### src/rtl/wf_mem_loader_if.sv
// Waveform RAM port bundle. The loader drives address/data/enable; the RAM side
// returns read data and may stall the loader.
interface wf_mem_loader_if #(
    parameter int ADDR_W = 12,
    parameter int DATA_W = 16
);
    // Handshake: ram_we/ram_addr/ram_wdata are registered by the master and each
    // cycle with ram_we=1 is exactly one write. ram_stall=1 asks the master not to
    // issue a new write in the coming cycle; ram_rdata is valid one cycle after ram_addr.
    logic [ADDR_W-1:0] ram_addr;
    logic [DATA_W-1:0] ram_wdata;
    logic              ram_we;
    logic [DATA_W-1:0] ram_rdata;
    logic              ram_stall;

    modport master (
        output ram_addr, ram_wdata, ram_we,
        input  ram_rdata, ram_stall
    );

    modport slave (
        input  ram_addr, ram_wdata, ram_we,
        output ram_rdata, ram_stall
    );
endinterface

### src/rtl/wf_mem_loader.sv
// Shares the single-port waveform RAM between the FX2 host loader (synchronised
// strobe + small FIFO) and the playback reader.
module wf_mem_loader #(
    parameter int ADDR_W     = 12,
    parameter int DATA_W     = 16,
    parameter int FIFO_DEPTH = 4
) (
    input  logic              clk,
    input  logic              rst_n,
    input  logic              wf_mem_clk,
    input  logic [DATA_W-1:0] wf_mem_data,
    input  logic              load_en,
    input  logic              play_en,
    input  logic [ADDR_W-1:0] play_addr,
    output logic [DATA_W-1:0] play_rdata,
    output logic              play_valid,
    output logic              busy,
    output logic              overflow,
    output logic [ADDR_W:0]   word_count,
    output logic [1:0]        dbg_state_o,
    wf_mem_loader_if.master   ram
);
    localparam int PTR_W = $clog2(FIFO_DEPTH);
    localparam int CNT_W = PTR_W + 1;
    localparam logic [ADDR_W:0] CNT_MAX = {1'b1, {ADDR_W{1'b0}}};

    typedef enum logic [1:0] {
        S_IDLE  = 2'd0,
        S_LOAD  = 2'd1,
        S_DRAIN = 2'd2
    } state_t;

    state_t            state_q, state_d;
    logic [2:0]        sync_q;
    logic [PTR_W-1:0]  wr_ptr_q, rd_ptr_q;
    logic [CNT_W-1:0]  cnt_q, cnt_d;
    logic [DATA_W-1:0] fifo_mem [FIFO_DEPTH];
    logic [ADDR_W-1:0] wr_addr_q, wr_addr_d;
    logic [ADDR_W:0]   word_count_q, word_count_d;
    logic              overflow_q, overflow_d;
    logic [ADDR_W-1:0] ram_addr_q, ram_addr_d;
    logic [DATA_W-1:0] ram_wdata_q, ram_wdata_d;
    logic              ram_we_q, ram_we_d;
    logic              busy_q;
    logic [1:0]        play_pipe_q;

    logic rise, push, pop, accept, drop, flush, fifo_full, fifo_empty;

    // Two sync flops then an edge-detect flop on the asynchronous host strobe.
    assign rise       = sync_q[1] & ~sync_q[2];
    assign fifo_full  = (cnt_q == CNT_W'(FIFO_DEPTH));
    assign fifo_empty = (cnt_q == '0);
    assign push       = rise && (state_q == S_LOAD);
    assign pop        = (state_q != S_IDLE) && !fifo_empty && !ram.ram_stall;
    assign accept     = push && (!fifo_full || pop);
    assign drop       = push && fifo_full && !pop;

    always_comb begin
        state_d      = state_q;
        wr_addr_d    = wr_addr_q;
        word_count_d = word_count_q;
        overflow_d   = overflow_q | drop;
        ram_addr_d   = ram_addr_q;
        ram_wdata_d  = ram_wdata_q;
        ram_we_d     = 1'b0;
        flush        = 1'b0;
        cnt_d        = cnt_q + CNT_W'(accept) - CNT_W'(pop);
        case (state_q)
            S_IDLE: begin
                if (play_en) ram_addr_d = play_addr;
                if (load_en) begin
                    state_d      = S_LOAD;
                    wr_addr_d    = '0;
                    word_count_d = '0;
                    overflow_d   = 1'b0;
                    flush        = 1'b1;
                end
            end
            S_LOAD, S_DRAIN: begin
                if (pop) begin
                    ram_we_d    = 1'b1;
                    ram_addr_d  = wr_addr_q;
                    ram_wdata_d = fifo_mem[rd_ptr_q];
                    wr_addr_d   = wr_addr_q + 1'b1;
                    if (word_count_q != CNT_MAX) word_count_d = word_count_q + 1'b1;
                end
                // Exit decisions look at the occupancy after this cycle's push/pop,
                // so a word arriving as load_en drops is still drained.
                if (state_q == S_LOAD) begin
                    if (!load_en) state_d = (cnt_d == '0) ? S_IDLE : S_DRAIN;
                end else if (cnt_d == '0) begin
                    state_d = S_IDLE;
                end
            end
            default: state_d = S_IDLE;
        endcase
        if (flush) cnt_d = '0;
    end

    always_ff @(posedge clk or negedge rst_n) begin
        if (!rst_n) begin
            state_q      <= S_IDLE;
            sync_q       <= '0;
            wr_ptr_q     <= '0;
            rd_ptr_q     <= '0;
            cnt_q        <= '0;
            wr_addr_q    <= '0;
            word_count_q <= '0;
            overflow_q   <= 1'b0;
            ram_addr_q   <= '0;
            ram_wdata_q  <= '0;
            ram_we_q     <= 1'b0;
            busy_q       <= 1'b0;
            play_pipe_q  <= '0;
        end else begin
            state_q      <= state_d;
            sync_q       <= {sync_q[1:0], wf_mem_clk};
            wr_ptr_q     <= flush ? '0 : wr_ptr_q + PTR_W'(accept);
            rd_ptr_q     <= flush ? '0 : rd_ptr_q + PTR_W'(pop);
            cnt_q        <= cnt_d;
            wr_addr_q    <= wr_addr_d;
            word_count_q <= word_count_d;
            overflow_q   <= overflow_d;
            ram_addr_q   <= ram_addr_d;
            ram_wdata_q  <= ram_wdata_d;
            ram_we_q     <= ram_we_d;
            busy_q       <= (state_d != S_IDLE);
            play_pipe_q  <= {play_pipe_q[0], play_en && (state_q == S_IDLE)};
        end
    end

    always_ff @(posedge clk) begin
        if (accept) fifo_mem[wr_ptr_q] <= wf_mem_data;
    end

    assign ram.ram_addr  = ram_addr_q;
    assign ram.ram_wdata = ram_wdata_q;
    assign ram.ram_we    = ram_we_q;
    assign play_rdata    = ram.ram_rdata;
    assign play_valid    = play_pipe_q[1];
    assign busy          = busy_q;
    assign overflow      = overflow_q;
    assign word_count    = word_count_q;
    assign dbg_state_o   = state_q;
endmodule
### src/flat_wrapper.sv
// flat-port wrapper written by rule: the top's interface ports become plain ports
module wf_mem_loader_flat 
#(
    parameter int ADDR_W     = 12,
    parameter int DATA_W     = 16,
    parameter int FIFO_DEPTH = 4
)
  (clk, rst_n, wf_mem_clk, wf_mem_data, load_en, play_en, play_addr, play_rdata, play_valid, busy, overflow, word_count, dbg_state_o, ram_ram_addr, ram_ram_wdata, ram_ram_we, ram_ram_rdata, ram_ram_stall);
  wf_mem_loader_if #(.ADDR_W(ADDR_W), .DATA_W(DATA_W)) ram_i ();
  input  logic clk;
  input  logic rst_n;
  input  logic wf_mem_clk;
  input  logic [DATA_W-1:0] wf_mem_data;
  input  logic load_en;
  input  logic play_en;
  input  logic [ADDR_W-1:0] play_addr;
  output logic [DATA_W-1:0] play_rdata;
  output logic play_valid;
  output logic busy;
  output logic overflow;
  output logic [ADDR_W:0] word_count;
  output logic [1:0] dbg_state_o;
  output wire logic [$bits(ram_i.ram_addr)-1:0] ram_ram_addr;
  output wire logic [$bits(ram_i.ram_wdata)-1:0] ram_ram_wdata;
  output wire logic [$bits(ram_i.ram_we)-1:0] ram_ram_we;
  input wire logic [$bits(ram_i.ram_rdata)-1:0] ram_ram_rdata;
  input wire logic [$bits(ram_i.ram_stall)-1:0] ram_ram_stall;
  assign ram_ram_addr = ram_i.ram_addr;
  assign ram_ram_wdata = ram_i.ram_wdata;
  assign ram_ram_we = ram_i.ram_we;
  assign ram_i.ram_rdata = ram_ram_rdata;
  assign ram_i.ram_stall = ram_ram_stall;
  wf_mem_loader #(.ADDR_W(ADDR_W), .DATA_W(DATA_W), .FIFO_DEPTH(FIFO_DEPTH)) u_core (.clk(clk), .rst_n(rst_n), .wf_mem_clk(wf_mem_clk), .wf_mem_data(wf_mem_data), .load_en(load_en), .play_en(play_en), .play_addr(play_addr), .play_rdata(play_rdata), .play_valid(play_valid), .busy(busy), .overflow(overflow), .word_count(word_count), .dbg_state_o(dbg_state_o), .ram(ram_i));
endmodule
### config.mk
export PLATFORM = ihp-sg13g2
export DESIGN_NAME = wf_mem_loader_flat
export DESIGN_NICKNAME = d
export VERILOG_FILES = /design/src/rtl/wf_mem_loader_if.sv /design/src/rtl/wf_mem_loader.sv /design/src/flat_wrapper.sv
export SDC_FILE = /design/constraint.sdc
export NUM_CORES = 1
export LEC_CHECK = 0
export ABC_AREA = 1
export BUFFER_PORTS_ARGS = -buffer_cell sg13g2_buf_2
export CAP_MARGIN = 20
export CELL_PAD_IN_SITES_DETAIL_PLACEMENT = 2
export CELL_PAD_IN_SITES_GLOBAL_PLACEMENT = 2
export CORE_UTILIZATION = 34
export DETAILED_ROUTE_END_ITERATION = 6
export MAX_ROUTING_LAYER = Metal4
export PLACE_DENSITY = 0.9
export SYNTH_ARGS = -nofsm -noshare
export SYNTH_HDL_FRONTEND = slang
export SYNTH_SLANG_ARGS = --single-unit
export TNS_END_PERCENT = 5
### constraint.sdc
create_clock -name clk -period 1.25 [get_ports clk]
set_clock_uncertainty 0.05 [all_clocks]
set_input_delay 0.0625 -clock clk [delete_from_list [all_inputs] [get_ports clk]]
set_output_delay 0.0625 -clock clk [all_outputs]
set_load 0.05 [all_outputs]
==> results.py, run 1 <==
metrics = {
    "status": {
        "status": "complete, but fails checks",
        "violations": "fanout limit, setup timing",
    },
    "final_layout": {
        "area_growth_pct": 35.79,
        "drive_above_1_share_pct": 25.13,
        "final-seq-area_sq_mm": 0.006579,
        "fill_cells": 2080,
        "mostFrequentLayoutCells": "dfrbpq_1 (126), o21ai_1 (107), buf_2 (105), nor2_1 (76), inv_1 (73)",
        "final_common_cell": "dfrbpq_1",
        "antenna_cells": 0,
        "multiInputGateArea_sq_mm": 0.004013,
        "final_nets": 1028,
        "final_cells": 983,
    },
    "global_route": {
        "grt_max_degree": 17,
        "grt_use_total_pct": 11.62,
        "antenna_found_initial": 0,
        "grt_pass1_wl_um": 46230,
        "grt_overflow": 0,
        "grt_pass1_vias": 6129,
    },
    "placed_design": {
        "hpwlAfterDp_um": 19720,
        "portBuffers": 80,
        "numPlacedInstances": 882,
        "place.gp.congestion": 0.5904,
    },
    "floorplan": {
        "die-area_sq_mm": 0.04768,
        "ios": 113,
        "floorplan.rows": 48,
        "initial_utilization_pct": 34.45,
        "tap_cells": 0,
        "coreArea_sq_mm": 0.03318,
        "die_h_um": 218.4,
        "die_w_um": 218.4,
    },
    "route": {
        "metal4_wirelength_um": 492,
        "drtIter0Drc": 246,
        "vias": 5552,
        "drt_first_pass_iters": 4,
        "wl_per_cell_um": 30.58,
        "antenna_left": 0,
        "metal2_length_um": 18180,
        "wl_metal3_um": 11390,
        "drt_wl_total_um": 30060,
        "via_per_inst": 5.648,
        "drcViolationCount": 0,
    },
    "timing": {
        "setup_viol": 92,
        "finalHoldViolCount": 0,
        "tightest_slew_ns": 0.2648,
        "relSlewSlack_pct": 89.44,
        "min_period_over_period_pct": 110.8,
        "hold_ws_ns": 0.07504,
        "timing.final.crit_period_ns": 1.386,
        "drv_fanout": 1,
        "timing.setup.tns_ns": -5.627,
        "slew_viol_final": 0,
        "rsz0062_at_grt": "yes",
        "max_freq_mhz": 721.7,
        "finalWorstSetupSlack_ns": -0.1355,
    },
    "clocking": {
        "cts_tree": "built",
        "clock_sinks": 134,
        "cts_made_buffers": 49,
        "clockBufferDepth": 3,
        "clk_pin_slew_ns": 0.03,
        "insertion_delay_ns": 0.37,
        "htree_num_levels": 5,
        "root_buffer": "buf_8",
    },
    "hold_path": {
        "hp-class": "primary input to primary output",
        "hold_depth": 0,
        "hold_path_end": "play_rdata[0]",
        "hp-start": "ram_ram_rdata[0]",
    },
    "setup_path": {
        "path_cells": "inv_4 -> nor2_2 -> nand3_1 -> a21oi_2 -> buf_8 -> nand3_1 -> buf_2 -> buf_1 -> buf_4 -> o21ai_1",
        "reg2reg_depth": 10,
        "arrival_ns": 1.57,
        "worstSetupStartpointType": "flip-flop",
        "crit_slowest_cell": "dfrbpq_2",
        "cp_common_cell": "nand3_1",
        "r2r_start": "u_core.dbg_state_o[0]",
        "critPathCaptureType": "flip-flop",
        "worstPathMaxFanout": 6,
        "critical_path_class": "flip-flop to flip-flop",
        "max_stage_delay_ns": 0.20,
        "worstPathRequired_ns": 1.44,
        "rrSetupSlack_ns": -0.14,
        "r2r-end": "u_core.fifo_mem[1][1]",
    },
    "synthesis": {
        "synth.yosys.warnings": 1,
        "ys_ff_latch": 134,
        "netlist_area_sq_mm": 0.01143,
        "yosysUniqueCellTypes": 33,
        "ys_seq_area_share_pct": 57.43,
        "syn_inst": 689,
        "avgSynthCellArea_sq_um": 16.59,
    },
    "power": {
        "power_mw": 18.66,
        "power_density_mw_per_mm2": 1202,
        "ir_drop_v": 0.01870,
        "power_leakage_nw": 1206,
    },
    "flow_run": {
        "drv_cap": 0,
    },
}
==> through the flow <==
step / cell area [sq um] / setup WS (ns) / util [%]
4_1_cts: 15400 / -0.07524 / 46.40
6_report: 15520 / -0.1355 / 46.78
5_1_grt: 15520 / -0.2569 / 46.78
3_5_place_dp: 13190 / -0.1575 / 39.75
3_3_place_gp: 13190 / -0.05162 / 39.75
2_1_floorplan: 11910 / -0.04746 / -
==> cells by family (layout without fill, tap and decap cells) <==
family,after synthesis,count (layout),share of synthesized area (%)
compound gates,170,170,14.27
buf+inv,126,357,8.048
mux,16,16,2.540
simple gates,238,238,17.14
xor+xnor,4,4,0.5079
other cells,1,64,0.06349
flops,134,134,57.43
==> sequential cells by signal, summed over array words and instances (netlist names) <==
signal	count
u_core.ram.ram_we	1
u_core.wr_ptr_q	2
u_core.dbg_state_o	2
u_core.busy	1
u_core.wr_addr_q	12
u_core.rd_ptr_q	2
u_core.play_pipe_q	2
u_core.fifo_mem	64
u_core.cnt_q	3
u_core.ram.ram_addr	12
u_core.word_count	13
u_core.ram.ram_wdata	16
u_core.overflow	1
u_core.sync_q	3
==> worst max path at each step <==
stage                     startpoint                endpoint
5_1_grt        u_core.dbg_state_o[0]   u_core.fifo_mem[1][1]
3_5_place_dp         u_core.cnt_q[0]  u_core.fifo_mem[1][14]
3_3_place_gp         u_core.cnt_q[0]  u_core.ram.ram_addr[7]
6_report       u_core.dbg_state_o[0]   u_core.fifo_mem[1][1]
4_1_cts        u_core.dbg_state_o[0]   u_core.fifo_mem[1][4]
2_1_floorplan  u_core.dbg_state_o[0]     u_core.wr_addr_q[8]
==> repair_timing <==
item / 4_1_cts / 5_1_grt
resized for setup: 24 / 19
hold buffers: 31 / 1
setup buffers: 9 / 4
endpoints found under the setup margin: 94 / 113
endpoints found under the hold margin: 84 / 4
pin swaps: 2 / 4
==> report_power, final <==
group	internal, mW	switching [mW]
combinational	1.69	3.05
clock	3.81	1.65
sequential	7.84	0.614
==> metal layers <==
metal   part of all wire, %  vias to the layer above  track usage (%)
Metal1                    -                     2874                -
Metal5                    0                        -                -
Metal3                   38                       50            11.46
Metal2                   60                     2628            23.26
Metal4                  1.6                        0           0.2033
==> cell type report <==
type                       instances  area share [%]
clock buffer                      50           9.737
clock inverter                     6          0.2104
inverter                          72           2.607
multi-input combinational        428           25.86
sequential                       134           42.38
tie                               64           2.992
timing repair buffer             229           16.21
==> synth_stat cells <==
| cell | n | area, sq um |
|---|---|---|
| nand4_1 | 2 | 21.77 |
| xnor2_1 | 3 | 43.55 |
| a21o_1 | 1 | 12.70 |
| buf_4 | 3 | 43.55 |
| nor4_1 | 2 | 21.77 |
| a21oi_2 | 14 | 203.2 |
| nor4_2 | 1 | 21.77 |
| xor2_1 | 1 | 14.52 |
| mux2_1 | 16 | 290.3 |
| nand2b_1 | 6 | 54.43 |
| tiehi | 1 | 7.258 |
| inv_2 | 1 | 7.258 |
| buf_2 | 14 | 127.0 |
| and3_1 | 2 | 25.40 |
| nand2_1 | 77 | 558.8 |
| o21ai_1 | 107 | 970.7 |
| a221oi_1 | 1 | 14.52 |
| a21oi_1 | 45 | 408.2 |
| dfrbpq_1 | 134 | 6564 |
| nor3_1 | 17 | 154.2 |
| nand3b_1 | 4 | 50.80 |
| nand2_2 | 6 | 65.32 |
| nor2b_1 | 7 | 63.50 |
| buf_8 | 5 | 117.9 |
| inv_4 | 1 | 10.89 |
| buf_1 | 32 | 232.2 |
| nor2_1 | 81 | 587.9 |
| a22oi_1 | 2 | 21.70 |
| nor2_2 | 11 | 119.8 |
| inv_1 | 70 | 381.0 |
| and2_1 | 4 | 36.29 |
| nor3_2 | 2 | 32.66 |
| nand3_1 | 16 | 145.2 |
==> worst max-delay path: cells and delay by family, from the launching register on <==
kind | cells | cell delay, ns
compound gates | 2 | 0.23
simple gates | 3 | 0.33
flops | 1 | 0.20
buf+inv | 5 | 0.44
Note: power is estimated with default switching activity, not from simulation.
==> run 2: changes to the inputs <==
--- a/config.mk
+++ b/config.mk
@@ -11,6 +11,7 @@
 export CELL_PAD_IN_SITES_DETAIL_PLACEMENT = 2
 export CELL_PAD_IN_SITES_GLOBAL_PLACEMENT = 2
 export CORE_UTILIZATION = 34
+export CTS_BUF_LIST = sg13g2_buf_4
 export DETAILED_ROUTE_END_ITERATION = 6
 export MAX_ROUTING_LAYER = Metal4
 export PLACE_DENSITY = 0.9
==> results.py, run 2 (synthesis results as in run 1) <==
metrics = {
    "final_layout": {
        "multiInputGateArea_sq_mm": 0.004122,
        "mostFrequentLayoutCells": "dfrbpq_1 (123), buf_2 (113), o21ai_1 (107), inv_1 (71)",
        "fill_cells": 2144,
        "final-seq-area_sq_mm": 0.006584,
        "antenna_cells": 0,
        "final_cells": 993,
        "drive_above_1_share_pct": 29.51,
        "final_nets": 1038,
        "largest_reg_flops": 64,
        "finalInstanceArea_sq_mm": 0.01507,
        "largest-register": "u_core.fifo_mem",
        "final_common_cell": "dfrbpq_1",
        "area_growth_pct": 31.86,
    },
    "flow_run": {
        "drv_cap": 0,
    },
    "route": {
        "antenna_left": 0,
        "drt_wl_total_um": 30580,
        "drtIter0Drc": 279,
        "drcViolationCount": 0,
        "wl_per_cell_um": 30.80,
        "vias": 5691,
        "drt_first_pass_iters": 4,
        "via_per_inst": 5.731,
    },
    "floorplan": {
        "initial_utilization_pct": 34.45,
        "coreArea_sq_mm": 0.03318,
        "floorplan.rows": 48,
        "die-area_sq_mm": 0.04768,
        "die_w_um": 218.4,
        "die_h_um": 218.4,
        "tap_cells": 0,
        "ios": 113,
    },
    "setup_path": {
        "reg2reg_depth": 11,
        "worstPathRequired_ns": 1.47,
        "critPathCaptureType": "flip-flop",
        "critical_path_class": "flip-flop to flip-flop",
        "startpoint": "u_core.cnt_q[2]",
        "arrival_ns": 1.66,
        "worstSetupStartpointType": "flip-flop",
        "r2r_start": "u_core.cnt_q[2]",
        "worstPathMaxFanout": 5,
    },
    "timing": {
        "slew_viol_final": 0,
        "rsz0062_at_grt": "yes",
        "timing.setup.tns_ns": -8.293,
        "setup_viol": 84,
        "max_freq_mhz": 694.9,
        "finalWorstSetupSlack_ns": -0.1891,
        "drv_fanout": 1,
        "hold_ws_ns": 0.07504,
        "tightest_slew_ns": 0.2434,
        "finalHoldViolCount": 0,
        "min_period_over_period_pct": 115.1,
        "relSlewSlack_pct": 90.29,
        "timing.final.crit_period_ns": 1.439,
    },
    "power": {
        "clkPwrFrac_pct": 16.6,
        "seq_power_share_pct": 52.4,
        "power_mw": 16.14,
        "p_switching_mw": 5.021,
        "p_comb_share_pct": 31.0,
        "power_density_mw_per_mm2": 1071,
        "p_int_mw": 11.12,
        "netSwitchingFraction_pct": 31.11,
        "power_leakage_nw": 1213,
        "ir_drop_v": 0.01343,
    },
    "hold_path": {
        "hold_depth": 0,
        "hp-start": "ram_ram_rdata[0]",
        "hp-class": "primary input to primary output",
    },
    "placed_design": {
        "place.gp.congestion": 0.5904,
        "hpwlAfterDp_um": 19720,
        "numPlacedInstances": 882,
        "portBuffers": 80,
        "placement.cell_area_sq_mm": 0.01319,
    },
    "global_route": {
        "grt_max_degree": 17,
        "grt_use_total_pct": 11.42,
        "grt_pass1_wl_um": 45470,
        "antenna_found_initial": 0,
        "grt_pass1_vias": 6066,
        "grt_overflow": 0,
    },
    "clocking": {
        "cts_tree": "built",
        "clk_pin_slew_ns": 0.04,
        "cts_made_buffers": 49,
        "htree_num_levels": 5,
        "clockBufferDepth": 3,
        "root_buffer": "buf_4",
        "clock_sinks": 134,
        "insertion_delay_ns": 0.40,
    },
    "status": {
        "violations": "fanout limit, setup timing",
        "status": "complete, but fails checks",
    },
}
run 2: changes by cell type in the layout (fill, tap and decap cells not counted), moves of 8 or more:
| cell | delta |
|---|---|
| buf_2 | +8 |
| buf_4 | +48 |
| nand2_2 | +9 |
| nor2_2 | +12 |
| nand2_1 | -9 |
| buf_8 | -29 |
| buf_16 | -14 |
| nor2_1 | -12 |
run 2: timing repair:
item | in CTS | in global routing
resized for setup | 43 | 55
pin swaps | 4 | 13
hold buffers | 31 | 1
endpoints found under the setup margin | 99 | 116
endpoints found under the hold margin | 85 | 4
setup buffers | 15 | 8
run 2: worst paths after layout:
check                                         end  slack [ns]
setup / recovery           u_core.fifo_mem[3][14]       -0.19
hold / removal                      play_rdata[0]        0.08
setup reg to reg           u_core.fifo_mem[3][14]       -0.19
hold reg to reg                  u_core.sync_q[1]        0.15
max in group asynchronous  u_core.ram.ram_addr[5]        0.42
min in group asynchronous   u_core.play_pipe_q[1]        0.21
run 2: routing by layer:
metal / GRT usage (%) / up-vias / wire (um)
Metal1: - / 2889 / -
Metal3: 11.30 / 106 / 11490
Metal4: 0.08316 / 0 / 727
Metal5: - / - / 0
Metal2: 22.93 / 2696 / 18360
run 2: worst max-delay path: stages, from the launching register on:
cell,delay [ns]
dfrbpq_2,0.20
inv_2,0.05
nand2_2,0.05
nand3_1,0.14
a21oi_2,0.18
buf_2,0.14
nand2_2,0.07
nor2_2,0.13
buf_8,0.12
buf_2,0.10
nor2_2,0.04
a21oi_2,0.06
run 2: cell type report:
class                      count  share of cell area, %
timing repair buffer         239                  18.17
sequential                   134                  43.69
clock buffer                  49                  4.719
tie                           64                  3.082
inverter                      72                  2.745
multi-input combinational    428                  27.35
clock inverter                 7                 0.2528
run 2: power by group through the flow:
stage / clock [mW] / combinational, mW / sequential, mW
after global routing: 2.91 / 5.42 / 8.57
after detailed placement: 0 / 4.37 / 8.45
after CTS: 2.66 / 4.67 / 8.41
after floorplan: 0 / 2.14 / 9.11
final: 2.67 / 5.01 / 8.46
after global placement: 0 / 4.14 / 8.39
run 2: metrics by stage:
stage | setup slack (ns) | util, %
2_1_floorplan | -0.04746 | -
5_1_grt | -0.2825 | 45.42
4_1_cts | -0.08454 | 44.51
3_3_place_gp | -0.05162 | 39.75
3_5_place_dp | -0.1575 | 39.75
6_report | -0.1891 | 45.42
==> run 3: changes to the inputs <==
==> constraint.sdc (replaced) <==
create_clock -name clk -period 1.25 [get_ports clk]
set_clock_uncertainty 0.05 [all_clocks]
set_input_delay 0.375 -clock clk [delete_from_list [all_inputs] [get_ports clk]]
set_output_delay 0.375 -clock clk [all_outputs]
set_load 0.05 [all_outputs]
==> results.py, run 3 (synthesis results as in run 1) <==
metrics = {
    "floorplan": {
        "tap_cells": 0,
        "floorplan.rows": 48,
        "die_h_um": 218.4,
        "die_w_um": 218.4,
        "initial_utilization_pct": 34.45,
        "ios": 113,
        "coreArea_sq_mm": 0.03318,
        "die-area_sq_mm": 0.04768,
    },
    "power": {
        "power_leakage_nw": 1231,
        "ir_drop_v": 0.02668,
        "power_density_mw_per_mm2": 1087,
        "power_mw": 15.81,
    },
    "placed_design": {
        "place.gp.congestion": 0.5982,
        "portBuffers": 80,
        "pre_cts_ws_ns": -0.3066,
        "hpwlAfterDp_um": 19660,
    },
    "route": {
        "top_layer": "Metal4",
        "drtIter0Drc": 240,
        "wl_per_cell_um": 28.75,
        "vias": 5355,
        "metal4_wirelength_um": 199,
        "via_per_inst": 5.567,
        "drt_wl_total_um": 27660,
        "metal2_length_um": 16580,
        "drt_first_pass_iters": 4,
        "drcViolationCount": 0,
        "wl_metal3_um": 10870,
        "antenna_left": 0,
    },
    "final_layout": {
        "antenna_cells": 0,
        "mostFrequentLayoutCells": "dfrbpq_1 (123), o21ai_1 (107), buf_2 (86), inv_1 (75), buf_1 (71)",
        "drive_above_1_share_pct": 26.72,
        "final_common_cell": "dfrbpq_1",
        "largest-register": "u_core.fifo_mem",
        "final_nets": 1006,
        "area_growth_pct": 27.21,
        "largest_reg_flops": 64,
    },
    "clocking": {
        "cts_tree": "built",
        "root_buffer": "buf_4",
        "cts_made_buffers": 49,
        "htree_num_levels": 5,
        "clk_pin_slew_ns": 0.04,
        "clockBufferDepth": 3,
        "insertion_delay_ns": 0.39,
        "clock_sinks": 134,
    },
    "setup_path": {
        "worstSetupStartpointType": "flip-flop",
        "worstPathRequired_ns": 1.45,
        "critical_path_class": "flip-flop to flip-flop",
        "arrival_ns": 1.67,
        "worstPathMaxFanout": 5,
        "critPathCaptureType": "flip-flop",
    },
    "timing": {
        "timing.final.crit_period_ns": 1.462,
        "max_freq_mhz": 683.8,
        "min_period_over_period_pct": 117.0,
        "finalHoldViolCount": 0,
        "slew_viol_final": 0,
        "rsz0062_at_grt": "yes",
        "setup_viol": 102,
        "finalWorstSetupSlack_ns": -0.2125,
        "drv_fanout": 1,
        "tightest_slew_ns": 0.2606,
        "relSlewSlack_pct": 89.61,
    },
    "flow_run": {
        "drv_cap": 0,
    },
    "global_route": {
        "grt_pass1_wl_um": 41980,
        "grt_use_total_pct": 10.55,
        "antenna_found_initial": 0,
        "grt_max_degree": 17,
        "grt_pass1_vias": 5926,
        "grt_overflow": 0,
    },
    "hold_path": {
        "hp-class": "primary input to flip-flop",
    },
    "status": {
        "status": "complete, but fails checks",
        "violations": "fanout limit, setup timing",
    },
}
## run 3: stage by stage
step	utilization (%)	cells	setup TNS, ns	hold WS [ns]	area [sq um]
finish	43.82	962	-10.39	0.1115	14540
global route	43.82	962	-24.65	0.07121	14540
CTS	42.96	954	-7.465	0.01819	14260
detailed placement	40.27	890	-22.52	0.1353	13360
global placement	40.25	889	-16.98	0.1347	13350
floorplan	-	752	-1.015	0.1336	11960
## run 3: final cells by class
type                    instances  area, sq um
tie cells                      64        464.5
clock buffers                  49        711.2
inverters                      72        415.5
flip-flops and latches        134         6584
multi-input cells             428         4023
clock inverters                 8        43.55
fillers                      2193        18640
repair buffers                207         2299
## run 3: final timing paths
path                                  startpoint                     end  slack, ns  cells past startpoint
max in group asynchronous                  rst_n  u_core.ram.ram_addr[7]       0.41                      4
min reg2reg                u_core.play_pipe_q[0]   u_core.play_pipe_q[1]       0.15                      0
max                        u_core.dbg_state_o[0]  u_core.fifo_mem[2][14]      -0.21                      9
min                                      play_en   u_core.play_pipe_q[0]       0.11                      2
max reg2reg                u_core.dbg_state_o[0]  u_core.fifo_mem[2][14]      -0.21                      9
min in group asynchronous                  rst_n    u_core.word_count[5]       0.20                      1
## run 3: what timing repair did
action,4_1_cts,5_1_grt
setup endpoints to repair,109,133
hold buffers,0,1
hold endpoints to repair,0,1
gates resized for setup,18,39
pin swaps,6,3
setup buffers,7,7
## run 3: layer usage
| layer | global-route usage [%] | vias up |
|---|---|---|
| Metal1 | - | 2833 |
| Metal2 | 20.35 | 2486 |
| Metal3 | 11.08 | 36 |
| Metal4 | 0.04620 | 0 |
| Metal5 | - | - |
## run 3: power breakdown
group	internal, mW	switching (mW)	total [mW]
Sequential	7.82	0.612	8.43
Combinational	1.73	2.99	4.71
Clock	1.45	1.21	2.66
Total	11.0	4.81	15.8
## run 3: critical path, cell delays in order, from the launching register on
cell,delay [ns]
dfrbpq_2,0.21
inv_4,0.03
nor2_2,0.08
nand3_1,0.16
a21oi_2,0.18
buf_8,0.12
nand3_1,0.15
buf_4,0.15
buf_1,0.10
o21ai_1,0.10
